This design was run with modified .lib files in place of the original ASAP7 PDK's. Gate delays, capacitances and power were changed (see the excerpt below), so these are not the results of the original ASAP7. The PDK's .lef, .gds and wire RC files are unchanged.

===== config.mk =====
export PLATFORM = asap7
export DESIGN_NAME = shift_mult_ctrl
export DESIGN_NICKNAME = d
export VERILOG_FILES = /design/src/rtl/shift_mult_pkg.sv /design/src/rtl/shift_mult_cnt.sv /design/src/rtl/shift_mult_ctrl.sv
export SDC_FILE = /design/constraint.sdc
export NUM_CORES = 1
export LEC_CHECK = 0
export ABC_AREA = 1
export BUFFER_PORTS_ARGS = -buffer_cell BUFx2_ASAP7_75t_R
export CORE_ASPECT_RATIO = 1.5
export CORE_MARGIN = 1.5
export CORE_UTILIZATION = 40
export CORNER = TC
export DETAILED_ROUTE_END_ITERATION = 12
export SYNTH_ARGS = -nofsm -noshare
export SYNTH_HDL_FRONTEND = slang
export SYNTH_SLANG_ARGS = --single-unit
export TC_NLDM_LIB_FILES = /design/modified/asap7sc7p5t_AO_RVT_TT_nldm_211120.lib /design/modified/asap7sc7p5t_INVBUF_RVT_TT_nldm_220122.lib /design/modified/asap7sc7p5t_OA_RVT_TT_nldm_211120.lib /design/modified/asap7sc7p5t_SIMPLE_RVT_TT_nldm_211120.lib /design/modified/asap7sc7p5t_SEQ_RVT_TT_nldm_220123.lib

===== constraint.sdc =====
# times in ps, capacitances in fF
create_clock -name Clk -period 309 [get_ports Clk]
set_clock_uncertainty 15 [all_clocks]
set_input_delay 30.9 -clock Clk [delete_from_list [all_inputs] [get_ports Clk]]
set_output_delay 30.9 -clock Clk [all_outputs]
set_load 0.5 [all_outputs]

===== src/rtl/shift_mult_pkg.sv =====
// ============================================================================
// Module  : shift_mult_pkg
// Brief   : State encodings and constants shared by the shift-add multiplier
//           controller, its counter, the datapath top and the testbench.
// Revision: 1.0 - initial release
// ============================================================================
`default_nettype none

package shift_mult_pkg;

    localparam int NSIZE_DEF = 8;

    // The multiplier only ever shifts toward the LSB.
    localparam logic DI_RIGHT = 1'b0;

    typedef enum logic [5:0] {
        S_IDLE  = 6'b000001,
        S_LOAD  = 6'b000010,
        S_TEST  = 6'b000100,
        S_ADD   = 6'b001000,
        S_SHIFT = 6'b010000,
        S_DONE  = 6'b100000
    } state_e;

endpackage

`default_nettype wire


===== src/rtl/shift_mult_cnt.sv =====
// ============================================================================
// Module  : shift_mult_cnt
// Brief   : Shift counter with synchronous clear, increment enable and a
//           terminal flag raised on the count of the final shift.
// Revision: 1.0 - initial release
// ============================================================================
`default_nettype none

module shift_mult_cnt #(
    parameter int NSIZE = 8,
    parameter int CNTW  = $clog2(NSIZE + 1)
) (
    input  logic            Clk,
    input  logic            Clr,
    input  logic            sclr_i,
    input  logic            inc_i,
    output logic [CNTW-1:0] cnt_o,
    output logic            term_o
);

    logic [CNTW-1:0] cnt_q;

    always_ff @(posedge Clk or posedge Clr) begin
        if (Clr) begin
            cnt_q <= '0;
        end else if (sclr_i) begin
            cnt_q <= '0;
        end else if (inc_i) begin
            cnt_q <= cnt_q + 1'b1;
        end
    end

    assign cnt_o  = cnt_q;
    assign term_o = (cnt_q == CNTW'(NSIZE - 1));

endmodule

`default_nettype wire


===== src/rtl/shift_mult_ctrl.sv =====
// ============================================================================
// Module  : shift_mult_ctrl
// Brief   : Sequencer for a shift-add unsigned multiplier; drives Ld/Sh/Add
//           one multiplier bit at a time and pulses Done on completion.
// Revision: 1.0 - initial release
// ============================================================================
`default_nettype none

module shift_mult_ctrl
    import shift_mult_pkg::*;
#(
    parameter int NSIZE = NSIZE_DEF,
    parameter int CNTW  = $clog2(NSIZE + 1)
) (
    input  logic            Clk,
    input  logic            Clr,
    input  logic            Start,
    input  logic            Q0,
    output logic            Ld,
    output logic            Sh,
    output logic            Di,
    output logic            Add,
    output logic            Busy,
    output logic            Done,
    output logic [CNTW-1:0] Cnt
);

    state_e state_q;
    state_e state_d;
    logic   ld_q, sh_q, add_q, busy_q, done_q;
    logic   last_shift;

    shift_mult_cnt #(
        .NSIZE (NSIZE),
        .CNTW  (CNTW)
    ) u_cnt (
        .Clk    (Clk),
        .Clr    (Clr),
        .sclr_i (state_q == S_LOAD),
        .inc_i  (state_q == S_SHIFT),
        .cnt_o  (Cnt),
        .term_o (last_shift)
    );

    always_comb begin
        state_d = state_q;
        unique case (state_q)
            S_IDLE:  if (Start) state_d = S_LOAD;
            S_LOAD:  state_d = S_TEST;
            // An unknown Q0 falls through to the else arm and skips the add.
            S_TEST:  if (Q0) state_d = S_ADD; else state_d = S_SHIFT;
            S_ADD:   state_d = S_SHIFT;
            S_SHIFT: state_d = last_shift ? S_DONE : S_TEST;
            S_DONE:  state_d = S_IDLE;
            default: state_d = S_IDLE;
        endcase
    end

    // Outputs are decoded from the next state so they are flops aligned with state_q.
    always_ff @(posedge Clk or posedge Clr) begin
        if (Clr) begin
            state_q <= S_IDLE;
            ld_q    <= 1'b0;
            sh_q    <= 1'b0;
            add_q   <= 1'b0;
            busy_q  <= 1'b0;
            done_q  <= 1'b0;
        end else begin
            state_q <= state_d;
            ld_q    <= (state_d == S_LOAD);
            sh_q    <= (state_d == S_SHIFT);
            add_q   <= (state_d == S_ADD);
            busy_q  <= (state_d != S_IDLE);
            done_q  <= (state_d == S_DONE);
        end
    end

    assign Ld   = ld_q;
    assign Sh   = sh_q;
    assign Add  = add_q;
    assign Busy = busy_q;
    assign Done = done_q;
    assign Di   = DI_RIGHT;

endmodule

`default_nettype wire


===== asap7_excerpts/config.mk =====
# Some lines of asap7/config.mk
# The design's config.mk overrides what is set with ?=.
export DONT_USE_CELLS          = *x1p*_ASAP7* *xp*_ASAP7*
export DONT_USE_CELLS          += SDF* ICG*
export IO_PLACER_H             ?= M4
export IO_PLACER_V             ?= M5
export PLACE_DENSITY ?= 0.60
export MIN_ROUTING_LAYER       ?= M2
export MIN_CLK_ROUTING_LAYER   ?= M4
export MAX_ROUTING_LAYER       ?= M7

===== asap7_excerpts/tech.lef =====
# Some lines of asap7/lef/asap7_tech_1x_201209.lef
LAYER M1
  TYPE ROUTING ;
  DIRECTION VERTICAL ;
  PITCH 0.036 ;
  WIDTH 0.018 ;
END M1
LAYER M2
  TYPE ROUTING ;
  DIRECTION HORIZONTAL ;
  WIDTH 0.018 ;
  PITCH 0.045 0.036 ;
END M2
LAYER M3
  TYPE ROUTING ;
  DIRECTION VERTICAL ;
  PITCH 0.036 ;
  WIDTH 0.018 ;
END M3
LAYER M4
  TYPE ROUTING ;
  DIRECTION HORIZONTAL ;
  PITCH 0.048 ;
  WIDTH 0.024 ;
END M4
LAYER M5
  TYPE ROUTING ;
  DIRECTION VERTICAL ;
  PITCH 0.048 ;
  WIDTH 0.024 ;
END M5
LAYER M6
  TYPE ROUTING ;
  DIRECTION HORIZONTAL ;
  PITCH 0.064 ;
  WIDTH 0.032 ;
END M6
LAYER M7
  TYPE ROUTING ;
  DIRECTION VERTICAL ;
  PITCH 0.064 ;
  WIDTH 0.032 ;
  TYPE ROUTING ;
  DIRECTION VERTICAL ;
END M7
# Some lines of asap7/lef/asap7sc7p5t_28_R_1x_220121a.lef
SITE asap7sc7p5t
  CLASS CORE ;
  SIZE 0.054 BY 0.270 ;
END asap7sc7p5t

===== asap7_excerpts/setRC.tcl =====
# Some lines of asap7/setRC.tcl
# kohm/um and fF/um, for estimates until the routed wires are extracted.
set_layer_rc -layer M2 -resistance 4.62311E-02 -capacitance 1.84542E-01
set_layer_rc -layer M3 -resistance 3.63251E-02 -capacitance 1.53955E-01
set_layer_rc -layer M4 -resistance 2.03083E-02 -capacitance 1.89434E-01
set_layer_rc -layer M5 -resistance 1.93005E-02 -capacitance 1.71593E-01
set_layer_rc -layer M6 -resistance 1.18619E-02 -capacitance 1.76146E-01
set_layer_rc -layer M7 -resistance 1.25311E-02 -capacitance 1.47030E-01
set_wire_rc -signal -resistance 3.23151E-02 -capacitance 1.73323E-01
set_wire_rc -clock -resistance 5.13971E-02 -capacitance 1.44549E-01

===== asap7_excerpts/modified/cells.lib =====
/* Modified .lib (not the original ASAP7 values) */
/* An excerpt, not the whole library; the values are the modified ones that the flow read. It holds,
   for a selection of cell families, the type with the most total area after synthesis. Some cells
   of the worst setup path after synthesis are included. Delay tables are given for some arcs of
   that path, cut to the rows and columns near its slews and loads. Where several tables fit an
   arc's edges, the slowest sets its delay; tables that set no delay on this path are left out.
   Further tables are examples, with their first few index points only. Units and nominal
   conditions, the same in each file, are given once. Other cells, attributes and tables are
   omitted. */
/* /design/modified/asap7sc7p5t_AO_RVT_TT_nldm_211120.lib (modified) */
library (asap7sc7p5t_AO_RVT_TT_nldm_211120) {
  delay_model : table_lookup;
  capacitive_load_unit (1,ff);
  leakage_power_unit : "1pW";
  time_unit : "1ps";
  voltage_unit : "1V";
  nom_voltage : 0.7;
  lu_table_template (delay_template_7x7_x1) {
    variable_1 : input_net_transition;
    variable_2 : total_output_net_capacitance;
  }
  cell (AOI21x1_ASAP7_75t_R) {
    area : 0.11664;
    leakage_power () {
      value : 148.542;
    }
    pin (Y) {
      direction : output;
      function : "(!A1 * !B) + (!A2 * !B)";
      timing () {
        related_pin : "A1";
        timing_sense : negative_unate;
        timing_type : combinational;
        cell_rise (delay_template_7x7_x1) {
          index_1 ("5, 10");
          index_2 ("0.36, 0.72");
          values ( \
            "9.78655, 11.6168", \
            "11.2804, 13.0932" \
          );
        }
      }
    }
    pin (A1) {
      direction : input;
      capacitance : 0.85664;
      rise_capacitance : 0.846099;
      fall_capacitance : 0.85664;
    }
    pin (A2) {
      direction : input;
      capacitance : 0.741733;
      rise_capacitance : 0.741733;
      fall_capacitance : 0.741098;
    }
    pin (B) {
      direction : input;
      capacitance : 0.873465;
      rise_capacitance : 0.873465;
      fall_capacitance : 0.871948;
    }
  }
}
/* /design/modified/asap7sc7p5t_INVBUF_RVT_TT_nldm_220122.lib (modified) */
library (asap7sc7p5t_INVBUF_RVT_TT_nldm_211120) {
  lu_table_template (delay_template_7x7_x1) {
    variable_1 : input_net_transition;
    variable_2 : total_output_net_capacitance;
  }
  cell (BUFx2_ASAP7_75t_R) {
    area : 0.0729;
    leakage_power () {
      value : 154.161;
    }
    pin (Y) {
      direction : output;
      function : "A";
      timing () {
        related_pin : "A";
        timing_sense : positive_unate;
        timing_type : combinational;
        cell_rise (delay_template_7x7_x1) {
          index_1 ("5, 10");
          index_2 ("1.44, 2.88");
          values ( \
            "15.2538, 18.2403", \
            "16.855, 19.7787" \
          );
        }
      }
    }
    pin (A) {
      direction : input;
      capacitance : 0.368653;
      rise_capacitance : 0.368653;
      fall_capacitance : 0.368619;
    }
  }
  cell (INVx1_ASAP7_75t_R) {
    area : 0.04374;
    leakage_power () {
      value : 38.8807;
    }
    pin (Y) {
      direction : output;
      function : "!A";
      timing () {
        related_pin : "A";
        timing_sense : negative_unate;
        timing_type : combinational;
        cell_rise (delay_template_7x7_x1) {
          index_1 ("5, 10, 20");
          index_2 ("0.72, 1.44");
          values ( \
            "6.90715, 9.84125", \
            "8.69936, 11.6159", \
            "11.5932, 15.2686" \
          );
        }
      }
    }
    pin (A) {
      direction : input;
      capacitance : 0.557935;
      rise_capacitance : 0.557935;
      fall_capacitance : 0.557682;
    }
  }
}
/* /design/modified/asap7sc7p5t_OA_RVT_TT_nldm_211120.lib (modified) */
library (asap7sc7p5t_OA_RVT_TT_nldm_211120) {
  lu_table_template (delay_template_7x7_x1) {
    variable_1 : input_net_transition;
    variable_2 : total_output_net_capacitance;
  }
  power_lut_template (power_template_7x7_x1) {
    variable_1 : input_transition_time;
    variable_2 : total_output_net_capacitance;
  }
  cell (OAI21x1_ASAP7_75t_R) {
    area : 0.11664;
    leakage_power () {
      value : 112.068;
    }
    pin (Y) {
      direction : output;
      function : "(!A1 * !A2) + (!B)";
      timing () {
        related_pin : "B";
        timing_sense : negative_unate;
        timing_type : combinational;
        when : "(!A1 * A2)";
        cell_rise (delay_template_7x7_x1) {
          index_1 ("5, 10, 20");
          index_2 ("0.72, 1.44");
          values ( \
            "4.53044, 5.68386", \
            "5.85395, 7.10353", \
            "7.74651, 9.45291" \
          );
        }
      }
      internal_power () {
        related_pin : "B";
        when : "(!A1 * A2)";
        rise_power (power_template_7x7_x1) {
          index_1 ("5, 10");
          index_2 ("0.72, 1.44");
          values ( \
            "0.248212, 0.250878", \
            "0.240982, 0.24581" \
          );
        }
      }
    }
    pin (A1) {
      direction : input;
      capacitance : 1.1124;
      rise_capacitance : 1.1124;
      fall_capacitance : 1.09705;
    }
    pin (A2) {
      direction : input;
      capacitance : 0.952497;
      rise_capacitance : 0.952497;
      fall_capacitance : 0.952422;
    }
    pin (B) {
      direction : input;
      capacitance : 1.25069;
      rise_capacitance : 1.24855;
      fall_capacitance : 1.25069;
    }
  }
}
/* /design/modified/asap7sc7p5t_SIMPLE_RVT_TT_nldm_211120.lib (modified) */
library (asap7sc7p5t_SIMPLE_RVT_TT_nldm_211120) {
  lu_table_template (delay_template_7x7_x1) {
    variable_1 : input_net_transition;
    variable_2 : total_output_net_capacitance;
  }
  power_lut_template (power_template_7x7_x1) {
    variable_1 : input_transition_time;
    variable_2 : total_output_net_capacitance;
  }
  cell (AND2x2_ASAP7_75t_R) {
    area : 0.08748;
    leakage_power () {
      value : 134.807;
    }
    pin (Y) {
      direction : output;
      function : "(A * B)";
      timing () {
        related_pin : "A";
        timing_sense : positive_unate;
        timing_type : combinational;
        cell_rise (delay_template_7x7_x1) {
          index_1 ("5, 10");
          index_2 ("1.44, 2.88, 5.76");
          values ( \
            "18.6405, 22.0778, 28.0498", \
            "19.8025, 23.2294, 29.2244" \
          );
        }
      }
    }
    pin (A) {
      direction : input;
      capacitance : 0.352828;
      rise_capacitance : 0.352828;
      fall_capacitance : 0.343175;
    }
    pin (B) {
      direction : input;
      capacitance : 0.384215;
      rise_capacitance : 0.383998;
      fall_capacitance : 0.384215;
    }
  }
  cell (NAND2x1_ASAP7_75t_R) {
    area : 0.08748;
    leakage_power () {
      value : 103.096;
    }
    pin (Y) {
      direction : output;
      function : "(!A) + (!B)";
      timing () {
        related_pin : "B";
        timing_sense : negative_unate;
        timing_type : combinational;
        cell_rise (delay_template_7x7_x1) {
          index_1 ("20, 40, 80, 160");
          index_2 ("0.72, 1.44, 2.88, 5.76");
          values ( \
            "18.3656, 23.1563, 31.2591, 47.1276", \
            "24.5307, 31.067, 41.243, 57.7064", \
            "33.3307, 42.3612, 56.1467, 77.1178", \
            "46.2248, 58.3621, 77.3109, 106.425" \
          );
        }
      }
    }
    pin (A) {
      direction : input;
      capacitance : 0.693128;
      rise_capacitance : 0.693128;
      fall_capacitance : 0.66778;
    }
    pin (B) {
      direction : input;
      capacitance : 0.693232;
      rise_capacitance : 0.69219;
      fall_capacitance : 0.693232;
    }
  }
  cell (NOR3x2_ASAP7_75t_R) {
    area : 0.2916;
    leakage_power () {
      value : 230.468;
    }
    pin (Y) {
      direction : output;
      function : "(!A * !B * !C)";
      timing () {
        related_pin : "C";
        timing_sense : negative_unate;
        timing_type : combinational;
        cell_fall (delay_template_7x7_x1) {
          index_1 ("20, 40, 80, 160");
          index_2 ("1.44, 2.88, 5.76, 11.52");
          values ( \
            "17.1861, 19.8606, 24.8462, 34.7377", \
            "23.1767, 26.4201, 32.1524, 42.1267", \
            "31.4923, 35.8806, 43.4104, 55.6811", \
            "43.4306, 49.2727, 59.0296, 75.8718" \
          );
        }
      }
      internal_power () {
        related_pin : "C";
        rise_power (power_template_7x7_x1) {
          index_1 ("5, 10");
          index_2 ("1.44, 2.88, 5.76");
          values ( \
            "1.05316, 1.05513, 1.0568", \
            "1.04867, 1.05173, 1.05408" \
          );
        }
      }
    }
    pin (A) {
      direction : input;
      capacitance : 2.60959;
      rise_capacitance : 2.60959;
      fall_capacitance : 2.60191;
    }
    pin (B) {
      direction : input;
      capacitance : 2.55206;
      rise_capacitance : 2.45218;
      fall_capacitance : 2.55206;
    }
    pin (C) {
      direction : input;
      capacitance : 2.35423;
      rise_capacitance : 2.24341;
      fall_capacitance : 2.35423;
    }
  }
  cell (OR3x1_ASAP7_75t_R) {
    area : 0.08748;
    leakage_power () {
      value : 121.507;
    }
    pin (Y) {
      direction : output;
      function : "(A) + (B) + (C)";
      timing () {
        related_pin : "B";
        timing_sense : positive_unate;
        timing_type : combinational;
        cell_fall (delay_template_7x7_x1) {
          index_1 ("20, 40");
          index_2 ("0.72, 1.44");
          values ( \
            "26.0115, 29.0247", \
            "29.775, 32.8248" \
          );
        }
      }
    }
    pin (A) {
      direction : input;
      capacitance : 0.561934;
      rise_capacitance : 0.561934;
      fall_capacitance : 0.559941;
    }
    pin (B) {
      direction : input;
      capacitance : 0.525409;
      rise_capacitance : 0.514656;
      fall_capacitance : 0.525409;
    }
    pin (C) {
      direction : input;
      capacitance : 0.525681;
      rise_capacitance : 0.513924;
      fall_capacitance : 0.525681;
    }
  }
  cell (TIEHIx1_ASAP7_75t_R) {
    area : 0.04374;
    leakage_power () {
      value : 0.657625;
    }
    pin (H) {
      direction : output;
      function : "1";
    }
  }
  cell (XOR2x2_ASAP7_75t_R) {
    area : 0.16038;
    leakage_power () {
      value : 323.048;
    }
    pin (Y) {
      direction : output;
      function : "(A * !B) + (!A * B)";
      timing () {
        related_pin : "A";
        timing_sense : positive_unate;
        timing_type : combinational;
        when : "!B";
        cell_rise (delay_template_7x7_x1) {
          index_1 ("5, 10, 20");
          index_2 ("1.44, 2.88, 5.76");
          values ( \
            "25.3091, 29.6014, 36.9577", \
            "26.6344, 30.9238, 38.28", \
            "29.092, 33.3613, 40.6919" \
          );
        }
      }
    }
    pin (A) {
      direction : input;
      capacitance : 0.773503;
      rise_capacitance : 0.704883;
      fall_capacitance : 0.773503;
    }
    pin (B) {
      direction : input;
      capacitance : 0.816506;
      rise_capacitance : 0.816506;
      fall_capacitance : 0.810043;
    }
  }
}
/* /design/modified/asap7sc7p5t_SEQ_RVT_TT_nldm_220123.lib (modified) */
library (asap7sc7p5t_SEQ_RVT_TT_nldm_220123) {
  lu_table_template (delay_template_7x7) {
    variable_1 : input_net_transition;
    variable_2 : total_output_net_capacitance;
  }
  power_lut_template (passive_power_template_7x1) {
    variable_1 : input_transition_time;
  }
  cell (DFFASRHQNx1_ASAP7_75t_R) {
    area : 0.37908;
    leakage_power () {
      value : 253.928;
    }
    pin (QN) {
      direction : output;
      function : "IQN";
      timing () {
        related_pin : "CLK";
        timing_sense : non_unate;
        timing_type : rising_edge;
        cell_fall (delay_template_7x7) {
          index_1 ("5, 10");
          index_2 ("1.44, 2.88, 5.76");
          values ( \
            "67.4343, 77.9707, 93.5485", \
            "69.4352, 79.9767, 95.5544" \
          );
        }
      }
    }
    pin (CLK) {
      direction : input;
      capacitance : 0.361061;
      rise_capacitance : 0.361061;
      fall_capacitance : 0.359655;
      internal_power () {
        when : "(!D * !RESETN * !SETN * !QN)";
        rise_power (passive_power_template_7x1) {
          index_1 ("5, 10, 20");
          values ( \
            "0.261674, 0.258826, 0.254043" \
          );
        }
      }
    }
    pin (D) {
      direction : input;
      capacitance : 0.43811;
      rise_capacitance : 0.43811;
      fall_capacitance : 0.435829;
    }
    pin (RESETN) {
      direction : input;
      capacitance : 0.577036;
      rise_capacitance : 0.577036;
      fall_capacitance : 0.575113;
    }
    pin (SETN) {
      direction : input;
      capacitance : 0.841971;
      rise_capacitance : 0.840247;
      fall_capacitance : 0.841971;
    }
    ff (IQN,IQNN) {
      clear : "!SETN";
      clocked_on : "CLK";
      next_state : "!D";
      preset : "!RESETN";
    }
  }
}

Results with the modified .lib:
Yosys cells after proc, flatten, opt, wreduce, memory -nomap -nowiden
Index checks and enable logic that the tools add are counted.
{ "word_totals": {"wordCells": 26, "ff_bits": 15} }
{ "classes": {"eq_ne": 11, "n_reduce_logical": 1, "mux": 6, "addsub": 1} }
{ "op_table": {"columns": ["cell", "n"], "rows": [
  ["case mux 6 bit (5 select lines)", 1],
  ["equality test 6 x 2 -> 1 bit, second input constant", 2],
  ["equality test 6 x 4 -> 1 bit, second input constant", 2],
  ["equality test 6 x 5 -> 1 bit, second input constant", 2],
  ["2-to-1 mux 6 bit", 2],
  ["2-to-1 mux 4 bit", 2],
  ["equality test 6 x 1 -> 1 bit, second input constant", 1],
  ["equality test 6 x 3 -> 1 bit, second input constant", 1],
  ["equality test 6 bit, second input constant", 1],
  ["!= test 6 x 1 -> 1 bit, second input constant", 1],
  ["2-to-1 mux 5 bit", 1],
  ["adder 4 x 1 -> 4 bit, second input constant", 1],
  ["equality test 4 x 3 -> 1 bit, second input constant", 1],
  ["nonzero test 2 bit", 1]
]} }

Depth between registers and ports, before layout
{ "logic_depth": {"depth_word": 4, "depth_mapped": 6, "mapped_depth_nobuf": 6} }

Modules after synthesis
From an unflattened synthesis, not the netlist that was laid out.
{ "hier_totals": {"hier_cells": 75, "hier_area_um2": 10.264} }
{ "by_module_without_submodules": {"columns": ["module", "cells_each", "n_inst", "area_per_inst_um2"], "rows": [
  ["shift_mult_ctrl", 46, 1, 6.474],
  ["shift_mult_cnt", 29, 1, 3.791]
]} }

Worst setup path after synthesis
No wires, ideal clock.
{ "synth_path": {"path_kind": "register -> register", "start": "register Ld (netlist name)", "end": "register u_cnt.cnt_q[2], in the netlist u_cnt.cnt_o[2]", "stages_incl_launch_ff": 5, "arrival_ps": 186.6, "n_path_buf": 0, "path_slack_ps": 83.4, "required_ps": 270.0, "period_less_slack_ps": 225.6, "cell_sequence": "DFFASRHQNx1 > NAND2x1 > NOR3x2 > OR3x1 > OAI21x1"} }
{ "synth_rtl": {"columns": ["element", "line", "source"], "rows": [
  ["end signal: assignment", "shift_mult_cnt.sv:29", "cnt_q <= cnt_q + 1'b1;"],
  ["end: declaration", "shift_mult_cnt.sv:21", "logic [CNTW-1:0] cnt_q;"]
]} }

The excerpt's cells in the synthesized netlist
{ "synth_cells_by_type": {"columns": ["lib_cell", "n", "area_um2"], "rows": [
  ["DFFASRHQNx1", 11, 4.170],
  ["OAI21x1", 7, 0.816],
  ["NOR3x2", 2, 0.583],
  ["NAND2x1", 6, 0.525],
  ["AND2x2", 5, 0.437],
  ["INVx1", 10, 0.437],
  ["OR3x1", 2, 0.175],
  ["XOR2x2", 1, 0.160],
  ["BUFx2", 2, 0.146],
  ["AOI21x1", 1, 0.117],
  ["TIEHIx1", 1, 0.044],
  ["other types (14)", 26, 2.420],
  ["all cells", 74, 10.031]
]} }

Cell delays on the worst setup path before layout
No wires, ideal clock.
{ "synth_path_start": {"path_kind": "register -> register", "launch_clock_arrival_ps": 0.0} }
{ "synth_path_arcs": {"columns": ["lib_cell", "pins", "edges", "input_transition_ps", "output_load_fF", "cell_delay_ps"], "rows": [
  ["DFFASRHQNx1", "CLK to QN", "rise to fall", 0.0, 3.65, 80.1],
  ["NAND2x1", "B to Y", "fall to rise", 49.9, 2.24, 40.0],
  ["NOR3x2", "C to Y", "rise to fall", 45.4, 4.02, 30.1],
  ["OR3x1", "B to Y", "fall to fall", 31.3, 1.25, 30.4],
  ["OAI21x1", "B to Y", "fall to rise", 13.4, 0.44, 5.9]
]} }
{ "synth_path_end": {"arrival_ps": 186.6, "required_ps": 270.0, "path_slack_ps": 83.4} }

Results with the modified .lib:
==> reports/metrics.csv <==
metric,value,unit
via_per_inst,4.25,
maxSlewHeadroom,75.8,%
cts_tree,built,
cellLeakagePower,9.12,nW
fin_util,53.1,%
layout_common_cells,"BUFx2, DFFASRHQNx1, TIEHIx1, INVx1, OAI21x1",
cp.required,307,ps
hp-start,Q0,
drv_cap,0,
core,24.1,µm²
path_clk_slew,15,ps
htree_levels,1,
avgSynthCellArea,0.136,µm²
cts_setup_buffers,0,
holdCritPathClass,input pin to flip-flop,
status,"complete, no violations",
drt-pass1-iter-count,2,
fin_crit,236,ps
grt_usage,3.11,%
cts_resized,0,
drive_above_1_share,40.4,%
grt_pass1_vias,625,
synth_top_cell_area_share,41.6,%
clock-sinks,11,
ys_seq_elements,11,
gp_congestion,0.513,
rsz0062_at_grt,no,
clock_latency,32,ps
routedWlPerCell,1.06,µm
fp.dieH,9.13,µm
hpwl,133,µm
powerDensity,8980,nW/µm²
root_buffer,BUFx2,
layout_commonest_cell,BUFx2,
drcViolationCount,0,
crit_type,flip-flop to flip-flop,
hold_violations,0,
grt_max_degree,12,
synth_top_area_cell,DFFASRHQNx1,
synth.yosys.seq_area_share,41.6,%
synthDistinctLibCells,25,
cts_buffers,3,
final-setup-viol-count,0,
maxSlewViolCount,0,
rr_startpoint,Ld,
globalRoute.totalOverflow,0,
clock.fmax,4240,MHz
ant_nets,0,
crit_path_end_kind,flip-flop,
cts_buffer_depth,2,
die_w,7.09,µm
ctsHoldBuffers,2,
detail_route.iter0.violations,3,
nets,104,
rows,22,
wirelength,151,µm
peakVddDrop,3.13,mV
fin_crit_sh,76.3,%
startpoint,Ld,
vias,608,
start_kind,flip-flop,
io_buffers,12,
tightestPinTransition,77.4,ps
netlist_area,10.0,µm²
dp.cells,137,
stdcell_count,143,
io_pins,14,
crit_arrival,234,ps
yosys_warnings,1,
grt_pass1_wl,253,µm
synthCells,74,
start_util,41.7,%
antenna_cells,0,
synth.area.top_cells,"DFFASRHQNx1, OAI21x1, NOR3x2",
area_growth,27.3,%
dieArea,64.7,µm²
cp_max_fo,5,
finalSetupTns,0,ps
==> logic make-up (layout without fill, tap and decap cells) <==
family                 after synthesis  after routing  share of synthesized area (%)
XOR/XNOR                             1              1                           1.60
AO/OA/AOI/OAI                       11             11                           12.8
other                                2             12                          0.872
flip-flops                          11             11                           41.6
AND/OR/NAND/NOR                     28             28                           30.5
buffers and inverters               21             36                           12.6
==> cell type report <==
cell class                 instances  area [µm²]
timing repair buffer              14        1.02
clock buffer                       4       0.292
fill                             153        11.3
tap                               44        1.28
tie                               12       0.525
multi-input combinational         40        4.51
sequential                        11        4.17
inverter                          18       0.977
==> final timing paths <==
kind | endpoint | slack (ps) | cells after the start
max | u_cnt.cnt_o[1] | 73 | 5
min | Sh | 3 | 3
max reg2reg | u_cnt.cnt_o[1] | 73 | 5
min reg2reg | u_cnt.cnt_o[3] | 63 | 2
max in group asynchronous | state_q[0] | 226 | 3
min in group asynchronous | u_cnt.cnt_o[3] | 5 | 3
==> flip-flops by register name, summed over array words and instances, names as in the netlist <==
name / flops
Sh: 1
Ld: 1
u_cnt.cnt_o: 4
Done: 1
state_q: 3
Busy: 1
==> power by group <==
| part | total, mW | switching [mW] | internal [mW] | leakage [nW] |
|---|---|---|---|---|
| sequential | 0.0461 | 0.00741 | 0.0387 | 1.45 |
| clock | 0.0202 | 0.0108 | 0.00944 | 0.308 |
| combinational | 0.0484 | 0.0299 | 0.0184 | 7.36 |
==> metal layers <==
metal,vias to the layer above,wire length [µm],global-route usage (%)
M7,-,0,0
M6,0,0,0
M5,0,7,1.87
M4,11,10,1.61
M3,23,81,6.35
M2,318,51,5.36
M1,256,-,-
==> synthesized netlist by cell type <==
master and n:
BUFx6f 1, OAI21x1 7, AND2x2 5, AND3x1 2, NAND2x2 1, INVx4 1, NOR2x1 6, INVx1 10
TIELOx1 1, XOR2x2 1, INVx2 4, OAI22x1 1, AND2x4 1, DFFASRHQNx1 11, AND4x1 1, INVx3 3
NOR2x2 1, AOI21x1 1, OR3x1 2, BUFx2 2, AND3x2 1, NAND2x1 6, NOR3x2 2, OA21x2 2
TIEHIx1 1
==> worst max-delay path, cell delays in order, from the launching register on <==
cell         delay (ps)
DFFASRHQNx1          87
NAND2x1              42
NOR3x2               32
INVx3                17
OAI21x1              12
NOR2x2               11
==> stage by stage <==
step	hold WS [ps]	area, µm²	power [mW]	setup WS (ps)
global placement	27.8	12.3	0.0953	76.0
floorplan	8.76	10.5	0.0901	83.4
CTS	2.17	12.8	0.116	73.6
detailed placement	27.5	12.3	0.0956	75.1
global route	1.79	12.8	0.120	67.1
finish	3.05	12.8	0.115	73.2
(Power assumes the default switching activity.)
